File: src/rtl/uart_tx_controller_pkg.sv
// Shared definitions for the UART transmit frame sequencer.
package uart_tx_controller_pkg;

   // Frame sequencing states, fixed 3-bit encoding.
   typedef enum logic [2:0] {
      IDLE   = 3'd0,
      START  = 3'd1,
      DATA   = 3'd2,
      PARITY = 3'd3,
      STOP   = 3'd4
   } tx_state_e;

   localparam int unsigned DEFAULT_OVERSAMPLE = 16;

   // Parity-mode selectors for PARITY_ODD.
   localparam int unsigned PAR_EVEN = 0;
   localparam int unsigned PAR_ODD  = 1;

   // Level of the serial line while idle and during stop bits.
   localparam logic LINE_IDLE = 1'b1;

endpackage

File: src/rtl/uart_tx_shift_reg.sv
// Holds the word in flight plus its parity bit; shifts LSB-first on request.
module uart_tx_shift_reg
   import uart_tx_controller_pkg::*;
#(
   parameter int unsigned DATA_WIDTH = 8,
   parameter int unsigned PARITY_ODD = PAR_EVEN
) (
   input  logic                  clock,
   input  logic                  reset,
   input  logic                  load,
   input  logic                  shift,
   input  logic [DATA_WIDTH-1:0] load_data,
   output logic                  cur_bit,
   output logic                  next_bit,
   output logic                  parity_bit
);

   localparam logic ODD_SENSE = (PARITY_ODD == PAR_ODD);

   logic [DATA_WIDTH-1:0] sreg_q;
   logic                  parity_q;

   // Load captures the word and its parity together; shift drops the sent LSB.
   always_ff @(posedge clock or negedge reset) begin
      if (!reset) begin
         sreg_q   <= '0;
         parity_q <= 1'b0;
      end else if (load) begin
         sreg_q   <= load_data;
         parity_q <= (^load_data) ^ ODD_SENSE;
      end else if (shift) begin
         sreg_q   <= {1'b0, sreg_q[DATA_WIDTH-1:1]};
      end
   end

   // next_bit lets the FSM register the following data bit on the same edge it shifts.
   assign cur_bit    = sreg_q[0];
   assign next_bit   = sreg_q[1];
   assign parity_bit = parity_q;

endmodule

File: src/rtl/uart_tx_controller.sv
// UART transmit frame sequencer: start, data LSB-first, optional parity, stop.
module uart_tx_controller
   import uart_tx_controller_pkg::*;
#(
   parameter int unsigned DATA_WIDTH = 8,
   parameter int unsigned OVERSAMPLE = DEFAULT_OVERSAMPLE,
   parameter int unsigned PARITY_EN  = 1,
   parameter int unsigned PARITY_ODD = PAR_EVEN,
   parameter int unsigned STOP_BITS  = 1
) (
   input  logic                  clock,
   input  logic                  reset,
   input  logic                  sample_ENABLE,
   input  logic                  tx_en,
   input  logic                  tx_wr,
   input  logic [DATA_WIDTH-1:0] tx_data,
   output logic                  tx_out,
   output logic                  tx_busy,
   output logic                  tx_done
);

   localparam int unsigned TICK_W = $clog2(OVERSAMPLE);
   localparam int unsigned BIT_W  = $clog2(DATA_WIDTH);
   localparam logic [TICK_W-1:0] TICK_LAST = TICK_W'(OVERSAMPLE - 1);
   localparam logic [BIT_W-1:0]  DATA_LAST = BIT_W'(DATA_WIDTH - 1);
   localparam logic [BIT_W-1:0]  STOP_LAST = BIT_W'(STOP_BITS - 1);

   tx_state_e         state_q, state_d;
   logic [TICK_W-1:0] tick_cnt_q, tick_cnt_d;
   logic [BIT_W-1:0]  bit_cnt_q, bit_cnt_d;
   logic              tx_out_q, tx_out_d;
   logic              tx_busy_q, tx_busy_d;
   logic              tx_done_q, tx_done_d;
   logic              sr_load, sr_shift;
   logic              sr_cur, sr_next, sr_parity;

   uart_tx_shift_reg #(
      .DATA_WIDTH (DATA_WIDTH),
      .PARITY_ODD (PARITY_ODD)
   ) u_shift_reg (
      .clock      (clock),
      .reset      (reset),
      .load       (sr_load),
      .shift      (sr_shift),
      .load_data  (tx_data),
      .cur_bit    (sr_cur),
      .next_bit   (sr_next),
      .parity_bit (sr_parity)
   );

   // State, counters and registered outputs; reset returns the line high at once.
   always_ff @(posedge clock or negedge reset) begin
      if (!reset) begin
         state_q    <= IDLE;
         tick_cnt_q <= '0;
         bit_cnt_q  <= '0;
         tx_out_q   <= LINE_IDLE;
         tx_busy_q  <= 1'b0;
         tx_done_q  <= 1'b0;
      end else begin
         state_q    <= state_d;
         tick_cnt_q <= tick_cnt_d;
         bit_cnt_q  <= bit_cnt_d;
         tx_out_q   <= tx_out_d;
         tx_busy_q  <= tx_busy_d;
         tx_done_q  <= tx_done_d;
      end
   end

   // Next-state: accept in IDLE, otherwise advance one bit every OVERSAMPLE ticks.
   always_comb begin
      state_d    = state_q;
      tick_cnt_d = tick_cnt_q;
      bit_cnt_d  = bit_cnt_q;
      tx_out_d   = tx_out_q;
      tx_busy_d  = tx_busy_q;
      tx_done_d  = 1'b0;
      sr_load    = 1'b0;
      sr_shift   = 1'b0;

      if (state_q == IDLE) begin
         tx_out_d  = LINE_IDLE;
         tx_busy_d = 1'b0;
         // Accept wins over a coincident tick: the counter restarts from zero.
         if (tx_wr && tx_en) begin
            state_d    = START;
            tick_cnt_d = '0;
            bit_cnt_d  = '0;
            tx_out_d   = 1'b0;
            tx_busy_d  = 1'b1;
            sr_load    = 1'b1;
         end
      end else if (sample_ENABLE) begin
         if (tick_cnt_q != TICK_LAST) begin
            tick_cnt_d = tick_cnt_q + 1'b1;
         end else begin
            tick_cnt_d = '0;
            unique case (state_q)
               START: begin
                  state_d   = DATA;
                  bit_cnt_d = '0;
                  tx_out_d  = sr_cur;
               end
               DATA: begin
                  if (bit_cnt_q == DATA_LAST) begin
                     bit_cnt_d = '0;
                     if (PARITY_EN != 0) begin
                        state_d  = PARITY;
                        tx_out_d = sr_parity;
                     end else begin
                        state_d  = STOP;
                        tx_out_d = LINE_IDLE;
                     end
                  end else begin
                     bit_cnt_d = bit_cnt_q + 1'b1;
                     tx_out_d  = sr_next;
                     sr_shift  = 1'b1;
                  end
               end
               PARITY: begin
                  state_d   = STOP;
                  bit_cnt_d = '0;
                  tx_out_d  = LINE_IDLE;
               end
               STOP: begin
                  // bit_cnt is reused to count stop bits.
                  if (bit_cnt_q == STOP_LAST) begin
                     state_d   = IDLE;
                     bit_cnt_d = '0;
                     tx_busy_d = 1'b0;
                     tx_done_d = 1'b1;
                  end else begin
                     bit_cnt_d = bit_cnt_q + 1'b1;
                  end
               end
               default: begin
                  state_d   = IDLE;
                  tx_out_d  = LINE_IDLE;
                  tx_busy_d = 1'b0;
               end
            endcase
         end
      end
   end

   assign tx_out  = tx_out_q;
   assign tx_busy = tx_busy_q;
   assign tx_done = tx_done_q;

endmodule

File: config.mk
export PLATFORM = ihp-sg13g2
export DESIGN_NAME = uart_tx_controller
export DESIGN_NICKNAME = d
export VERILOG_FILES = /design/src/rtl/uart_tx_controller_pkg.sv /design/src/rtl/uart_tx_shift_reg.sv /design/src/rtl/uart_tx_controller.sv
export SDC_FILE = /design/constraint.sdc
export NUM_CORES = 1
export LEC_CHECK = 0
export BUFFER_PORTS_ARGS = -buffer_cell sg13g2_buf_2
export CORE_MARGIN = 20
export CORE_UTILIZATION = 51
export CTS_CLUSTER_DIAMETER = 30
export DETAILED_ROUTE_END_ITERATION = 7
export PLACE_DENSITY = 0.87
export SLEW_MARGIN = 20
export SYNTH_ARGS = -nofsm -noshare
export SYNTH_HDL_FRONTEND = slang
export SYNTH_SLANG_ARGS = --single-unit
File: constraint.sdc
create_clock -name clock -period 1.1 [get_ports clock]
set_input_delay 0.165 -clock clock [delete_from_list [all_inputs] [get_ports clock]]
set_output_delay 0.165 -clock clock [all_outputs]
set_load 0.02 [all_outputs]
; ---- Word level (Yosys, flattened, before mapping)
; Cells that the tools add are included.
[word_totals]
ff_bits = 22
inputBits = 13
output_inout_bits = 3
wordCells = 79
[classes]
add_sub_neg = 2
eq_ne = 12
n_mux = 43
n_reduce_logical = 14
[op_table]
columns = operator, n
row1 = 3-bit 2-to-1 mux, 12
row2 = 1-bit 2-to-1 mux, 21
row3 = 4-bit 2-to-1 mux, 4
row4 = 8-bit 2-to-1 mux, 2
row5 = 3-bit one-hot mux with 4 select lines, 1
row6 = 3-bit one-hot mux with 3 select lines, 1
row7 = 4-bit AND reduction, 2
row8 = 8-bit XOR reduction, 1
row9 = "3-bit by 2-bit equality test with 1-bit output, second input constant", 2
row10 = "3-bit equality test, second input constant", 2
row11 = 3-bit logical NOT, 2
row12 = "3-bit != test, second input constant", 2
row13 = 5-bit AND reduction, 1
row14 = "4-bit by 1-bit adder with 4-bit output, second input constant", 1
row15 = "2-bit by 1-bit != test with 1-bit output, second input constant", 2
row16 = "2-bit != test, second input constant", 2
row17 = "4-bit != test, second input constant", 1
row18 = 2-bit nonzero test, 2
row19 = 4-bit nonzero test, 1
row20 = "3-bit by 1-bit adder with 3-bit output, second input constant", 1
row21 = "3-bit by 1-bit equality test with 1-bit output, second input constant", 1
row22 = 1-bit one-hot mux with 3 select lines, 1
row23 = 3-bit AND reduction, 1
row24 = 3-bit OR reduction, 1
row25 = 4 further kinds, 4

; ---- Longest topological paths before layout
; Gate-level depths: netlist (run 1).
[depth]
word_depth = 8
mapped_depth = 6
depth_no_buf = 5

; ---- Hierarchy
; A second synthesis (run 1) with hierarchy kept.
[hier_totals]
hier_cells = 148
area_unflattened_um2 = 2316.9
[by_module_without_submodules]
columns = module, n_inst, cells_per_inst, area_per_inst_um2, seq_area_each_um2
row1 = uart_tx_controller, 1, 96, 1464.1, 636.9
row2 = uart_tx_shift_reg, 1, 52, 852.8, 440.9

; ---- Worst setup path before layout (run 1)
; Ideal clock, no wire load.
[synth_path]
kind = register to register
from = register tick_cnt_q[0]
to = register u_shift_reg.sreg_q[1]
setup_ns = 0.127
arrival_ns = 0.941
setup_slack_ns = 0.032
path_stages_with_launch = 6
n_path_buf = 0
period_less_slack_ns = 1.068
cell_sequence = dfrbpq_1 > and3_2 > nand3_1 > nor4_2 > a21oi_1 > a22oi_1
[synth_via]
elab_chain_cells = 5
[synth_rtl]
columns = item, line
row1 = "start, declared", uart_tx_controller.sv:29  ; logic [TICK_W-1:0] tick_cnt_q, tick_cnt_d;
row2 = "start signal, assigned", uart_tx_controller.sv:62  ; tick_cnt_q <= tick_cnt_d;
row3 = 4-bit != test, uart_tx_controller.sv:94  ; if (tick_cnt_q != TICK_LAST) begin
row4 = 1-bit 2-to-1 mux, uart_tx_controller.sv:94
row5 = 1-bit 2-to-1 mux, uart_tx_controller.sv:93  ; end else if (sample_ENABLE) begin
row6 = 1-bit 2-to-1 mux, uart_tx_controller.sv:81  ; if (state_q == IDLE) begin
row7 = 2-bit nonzero test (no source line), -
row8 = "end signal, assigned", uart_tx_shift_reg.sv:29  ; sreg_q <= load_data;
row9 = "end signal, assigned", uart_tx_shift_reg.sv:32  ; sreg_q <= {1'b0, sreg_q[DATA_WIDTH-1:1]};
row10 = "end, declared", uart_tx_shift_reg.sv:20  ; logic [DATA_WIDTH-1:0] sreg_q;
; Every way passes these cells.
; A chain may end at the register's enable or synchronous reset.

; ---- Final worst setup path (run 1)
[layout_path]
from = register tick_cnt_q[1]
to = register u_shift_reg.sreg_q[0]
; The elaborated chain is that of the path after synthesis.

==> reports/metrics.yaml, run 1 <==
worst_setup_path:
  worstPathMaxFanout: 8
  arrival_ps: 1150
  crit_slowest_cell: "dfrbpq_2"
  end_kind: "flip-flop"
  rrSetupSlack_ps: 30
  critical_path_class: "flip-flop to flip-flop"
  startpoint_type: "flip-flop"
  slowest_delay_ps: 210
  path_cells: "and3_2 -> and3_2 -> nand4_1 -> buf_4 -> nand3_1 -> nand3_1"
  critPathTopFamily: "simple AND/OR/NAND/NOR gates"
  crit_required_ps: 1180
  path_buf_inv: 1
pwr:
  irDropWorstVdd_v: 0.0129
  power_w: 0.00299
  p_per_area_mw_per_mm2: 1150
  leakage_nw: 100
placement:
  dp_hpwl_mm: 3.09
  place_congestion: 0.517
  port_buffers: 15
die:
  start_util: 0.557
  num_rows: 16
  core_area_mm2: 0.00395
  die_w_um: 106
  fp.dieH_um: 106
  ios: 16
  taps: 0
  die-area_mm2: 0.0112
sta:
  tightest_slew_ps: 231
  drv_fanout: 0
  rsz0062_at_grt: "true"
  finalHoldViolCount: 0
  min_period_ps: 1070
  clock-skew-final_ps: 6.55
  max_freq_ghz: 0.937
  slew_viol_final: 0
  setup_viol: 0
  fin_crit_sh: 0.971
  relSlewSlack: 0.908
clocking:
  insertion_delay_ps: 200
  htreeDepth: 2
  cts_buffers: 5
  clock-sinks: 22
  clk_pin_slew_ps: 70
  cts_max_path_buffers: 2
  cts_tree: "done"
  cts_root_buf: "buf_2"
global_route:
  track_usage: 0.0529
  grt_pass1_vias: 1068
  grt_max_degree: 9
  antenna_found_initial: 0
  grt_pass1_wl_mm: 6.42
  overflow: 0
outcome:
  status: "finished, final reports clean"
route:
  vias: 1119
  wirelength_mm: 4.17
  wl_metal4_um: 242
  antenna_left: 0
  vias_per_cell: 6.22
  wl_metal2_mm: 2.21
  metal3_length_mm: 1.72
  drt_first_pass_iters: 4
  top_layer_used: "Metal4"
  wire_per_inst_um: 23.2
  drc_errors: 0
  drtIter0Drc: 99
logic_synthesis:
  synth_warnings: 1
  synth_cell_types: 28
  synth.most_common_cell: "dfrbpq_1"
  ys_top_cells_by_count: "dfrbpq_1 (22), nand2_1 (14), a21oi_1 (12)"
  syn-instance-count: 138
  syn_nets: 151
  synth_area_leaders: "dfrbpq_1 (49%), xnor2_1 (5.3%), a21oi_1 (4.9%), nand2_1 (4.6%), nand3_1 (4.5%)"
  syn_area_per_cell_um2: 15.9
  ys_seq_area_frac: 0.490
  yosys_most_used_dff: "dfrbpq_1"
  synth_top_area_share: 0.490
  syn_area_mm2: 0.00220
  synth_seq_cells: 22
  yosys.area.top_type: "dfrbpq_1"
finish:
  layout-drive-gt1-share: 0.233
  post-route-util: 0.659
  diodes: 0
  syn2layout_area_growth_pct: 18.1
  fin_nets: 193
min_path:
  hp-class: "input pin to flip-flop"
job:
  cap_violations: 0
## layout make-up
class	count	area, um^2
flip-flops and latches	22	1080
inverters	11	59.9
clock buffers	5	45.4
fillers	193	1350
clock inverters	2	10.9
repair buffers	40	345
multi-input cells	100	1060
## through the flow
step                hold WS [ps]  area, um^2  std cells  setup WS, ps  setup TNS [ps]
floorplan                    261        2200        138          31.8               0
global placement             277        2440        167          35.2               0
detailed placement           278        2440        167         -6.75           -6.75
CTS                          142        2510        175          7.54               0
global route                 136        2600        180         -20.2           -90.3
finish                       145        2600        180          32.4               0
## worst paths after layout
| path | start | end | cells past startpoint |
|---|---|---|---|
| worst min-delay path | tx_data[7] | u_shift_reg.sreg_q[7] | 3 |
| min in group asynchronous | reset | u_shift_reg.sreg_q[7] | 1 |
| max in group asynchronous | reset | state_q[1] | 2 |
| worst max register to register | tick_cnt_q[1] | u_shift_reg.sreg_q[0] | 6 |
| worst min register to register | u_shift_reg.parity_bit | u_shift_reg.parity_bit | 2 |
| worst max-delay path | tick_cnt_q[1] | u_shift_reg.sreg_q[0] | 6 |
## cells by family after synthesis
group | Yosys count | share of synthesized area
compound gates | 37 | 0.171
xor+xnor | 10 | 0.0660
buf+inv | 16 | 0.0453
flops | 22 | 0.490
mux | 1 | 0.00907
simple gates | 52 | 0.218
## sequential cells by signal (all words and copies together) (netlist names)
register / count
bit_cnt_q: 3
state_q: 3
tick_cnt_q: 4
tx_busy: 1
tx_done: 1
tx_out: 1
u_shift_reg.parity_bit: 1
u_shift_reg.sreg_q: 8
## worst min-delay path, cell delays in order
cell and delay [ps]:
buf_2 60, inv_1 30, o21ai_1 50
## metal layers
metal / up-vias / track usage
Metal1: 580 / -
Metal2: 489 / 0.140
Metal3: 50 / 0.0790
Metal4: 0 / 0.00134
Metal5: - / 0
## power by group
group	switching [W]	internal, W
Combinational	0.000566	0.000442
Clock	0.000170	0.0000963
Sequential	0.000159	0.00156
## placed cells by master, fill, tap and decap left out, types with 2 or more instances in the layout
cell      netlist  final
buf_4           0      3
buf_1           3     19
a21oi_2         1      5
dfrbpq_1       22     20
inv_1          11     13
nand2_1        14     13
a21oi_1        12      8
nor3_1          4      4
a22oi_1         8      8
nor2_1          8      7
o21ai_1        10     10
xnor2_1         8      8
and3_2          1      3
nand3_1        11     11
a21o_1          6      6
xor2_1          2      2
nor4_1          2      2
buf_2           2     23
dfrbpq_2        0      2
## timing repair
action,CTS,global route
pin swaps,2,9
setup buffers,1,5
setup endpoints to repair,13,14
hold buffers,0,0
gates resized for setup,3,13
No activity file was read; power rests on OpenSTA's default activity.
==> inputs of run 2 (changes only) <==
Clock period 1.1 ns to 0.9 ns, I/O delays scaled along.
==> run 2 against run 1 <==
The run now ends with negative setup slack unresolved. Cell count rose by 10%. Largest cell class is now multi-input combinational cells. Cell area rose by 9.8%. Register-to-register slack got worse by 140 ps. Die area did not move. Sequential share of layout area fell by 3.6 points. Wire length rose by 8.3%. Worst setup slack got worse by 140 ps. Clock-buffer cell count did not move. Critical path type unchanged. Core utilization rose by 6.4 points. Clock power rose by 21%. Highest routed layer unchanged. Hold slack got worse by 23 ps. Sequential power rose by 20%.
==> reports/metrics.yaml, run 2 (synthesized netlist as in run 1, its figures left out) <==
outcome:
  status: "finished with violations"
  violations: "negative setup slack"
worst_setup_path:
  end_kind: "flip-flop"
  crit_slowest_cell: "dfrbpq_1"
  startpoint_type: "flip-flop"
  cp-endpoint: "u_shift_reg.sreg_q[4]"
  worstPathMaxFanout: 7
  crit_required_ps: 970
  slowest_delay_ps: 200
  r2r_cells: 6
  arrival_ps: 1080
  rrSetupSlack_ps: -110
  critical_path_class: "flip-flop to flip-flop"
  critical_path.startpoint: "tick_cnt_q[2]"
  path_cells: "and3_2 -> nand3_1 -> nor4_2 -> buf_4 -> a21oi_1 -> a22oi_1"
  rr_startpoint: "tick_cnt_q[2]"
  r2r-end: "u_shift_reg.sreg_q[4]"
route:
  metal3_length_mm: 1.76
  drtIter0Drc: 129
  wirelength_mm: 4.51
  drt_first_pass_iters: 4
  antenna_left: 0
  wl_metal4_um: 358
  vias_per_cell: 6.29
  wire_per_inst_um: 22.8
  vias: 1245
  drc_errors: 0
  wl_metal2_mm: 2.39
pwr:
  p_per_area_mw_per_mm2: 1390
  swShare: 0.307
  p_seq_frac: 0.523
  clockPowerShare: 0.081
  combinationalPowerShare: 0.397
  irDropWorstVdd_v: 0.0196
  switching_power_w: 0.00122
  internal_power_w: 0.00275
  leakage_nw: 88.1
sta:
  finalHoldViolCount: 0
  max_freq_ghz: 0.989
  slew_viol_final: 0
  clock-skew-final_ps: 5.45
  setup_viol: 20
  drv_fanout: 0
  relSlewSlack: 0.936
  rsz0062_at_grt: "true"
  fin_crit_sh: 1.12
  min_period_ps: 1010
  layout_setup_ws_ps: -111
  tightest_slew_ps: 160
die:
  num_rows: 16
  die_w_um: 106
  fp.dieH_um: 106
  die-area_mm2: 0.0112
  start_util: 0.557
  taps: 0
  core_area_mm2: 0.00395
  ios: 16
min_path:
  hp-class: "input pin to flip-flop"
finish:
  layout-drive-gt1-share: 0.313
  syn2layout_area_growth_pct: 29.7
  layout_common_cells: "buf_2 (30), buf_1 (26), dfrbpq_1 (19), inv_1 (13), nand2_1 (13)"
  top_regs: "u_shift_reg.sreg_q x8, tick_cnt_q x4"
  final_cells: 198
  mostFrequentLayoutCell: "buf_2"
  fin_nets: 211
  post-route-util: 0.723
  diodes: 0
  largest_register: "u_shift_reg.sreg_q"
  largest_register_ffs: 8
clocking:
  htreeDepth: 2
  cts_max_path_buffers: 2
  cts_buffers: 5
  insertion_delay_ps: 200
  cts_root_buf: "buf_2"
  cts_tree: "done"
  clk_pin_slew_ps: 60
  clock-sinks: 22
global_route:
  grt_max_degree: 9
  antenna_found_initial: 0
  track_usage: 0.0602
  grt_pass1_vias: 1232
  overflow: 0
  grt_pass1_wl_mm: 7.32
placement:
  port_buffers: 15
  place_inst: 184
  dp_hpwl_mm: 3.23
  place_congestion: 0.494
job:
  cap_violations: 0
-- run 2: layout make-up --
| type | count | area, um^2 |
|---|---|---|
| flip-flops and latches | 22 | 1080 |
| clock buffers | 5 | 45.4 |
| multi-input cells | 100 | 1110 |
| fillers | 179 | 1090 |
| inverters | 11 | 59.9 |
| repair buffers | 58 | 544 |
| clock inverters | 2 | 10.9 |
-- run 2: how the worst min path moves through the flow --
| stage | start | endpoint | slack (ps) | cells after the start |
|---|---|---|---|---|
| 2_1_floorplan | reset | bit_cnt_q[0] | 230 | 0 |
| 3_3_place_gp | u_shift_reg.parity_bit | u_shift_reg.parity_bit | 280 | 2 |
| 3_5_place_dp | u_shift_reg.parity_bit | u_shift_reg.parity_bit | 280 | 2 |
| 4_1_cts | tx_data[5] | u_shift_reg.sreg_q[5] | 110 | 3 |
| 5_1_grt | tx_data[5] | u_shift_reg.sreg_q[5] | 100 | 3 |
| 6_report | tx_data[5] | u_shift_reg.sreg_q[5] | 120 | 3 |
-- run 2: what timing repair did --
item	CTS	global route
pin swaps	14	11
setup buffers	6	4
gates cloned	0	0
endpoints found under the setup margin	21	22
resized for setup	13	15
hold buffers	0	0
-- run 2: worst max-delay path, delay by kind of cell (launching register included) --
family	cells	cell delay, ps
buffers and inverters	1	150
AO/OA/AOI/OAI	2	150
flip-flops	1	200
AND/OR/NAND/NOR	3	390
-- run 2: per-layer routing --
layer   GRT usage  part of all wire
Metal2      0.167              0.53
Metal3     0.0800              0.39
Metal4    0.00624             0.079
Metal5          0                 0
-- run 2: power by group through the flow --
stage | Clock, W | Sequential, W | Combinational [W]
floorplan | 0 | 0.00211 | 0.000793
global placement | 0 | 0.00207 | 0.00124
detailed placement | 0 | 0.00209 | 0.00129
CTS | 0.000326 | 0.00206 | 0.00144
global route | 0.000360 | 0.00211 | 0.00172
finish | 0.000321 | 0.00207 | 0.00157
-- run 2: through the flow --
stage          setup TNS (ps)  worst slack [ps]  total power [W]  cell area, um^2  hold WS [ps]
2_1_floorplan           -1190              -119          0.00291             2260           232
3_3_place_gp             -841             -82.0          0.00331             2630           277
3_5_place_dp            -1400              -114          0.00338             2630           279
4_1_cts                 -1120             -89.8          0.00383             2800           114
5_1_grt                 -2810              -185          0.00419             2850          95.7
6_report                -1410              -111          0.00397             2850           121
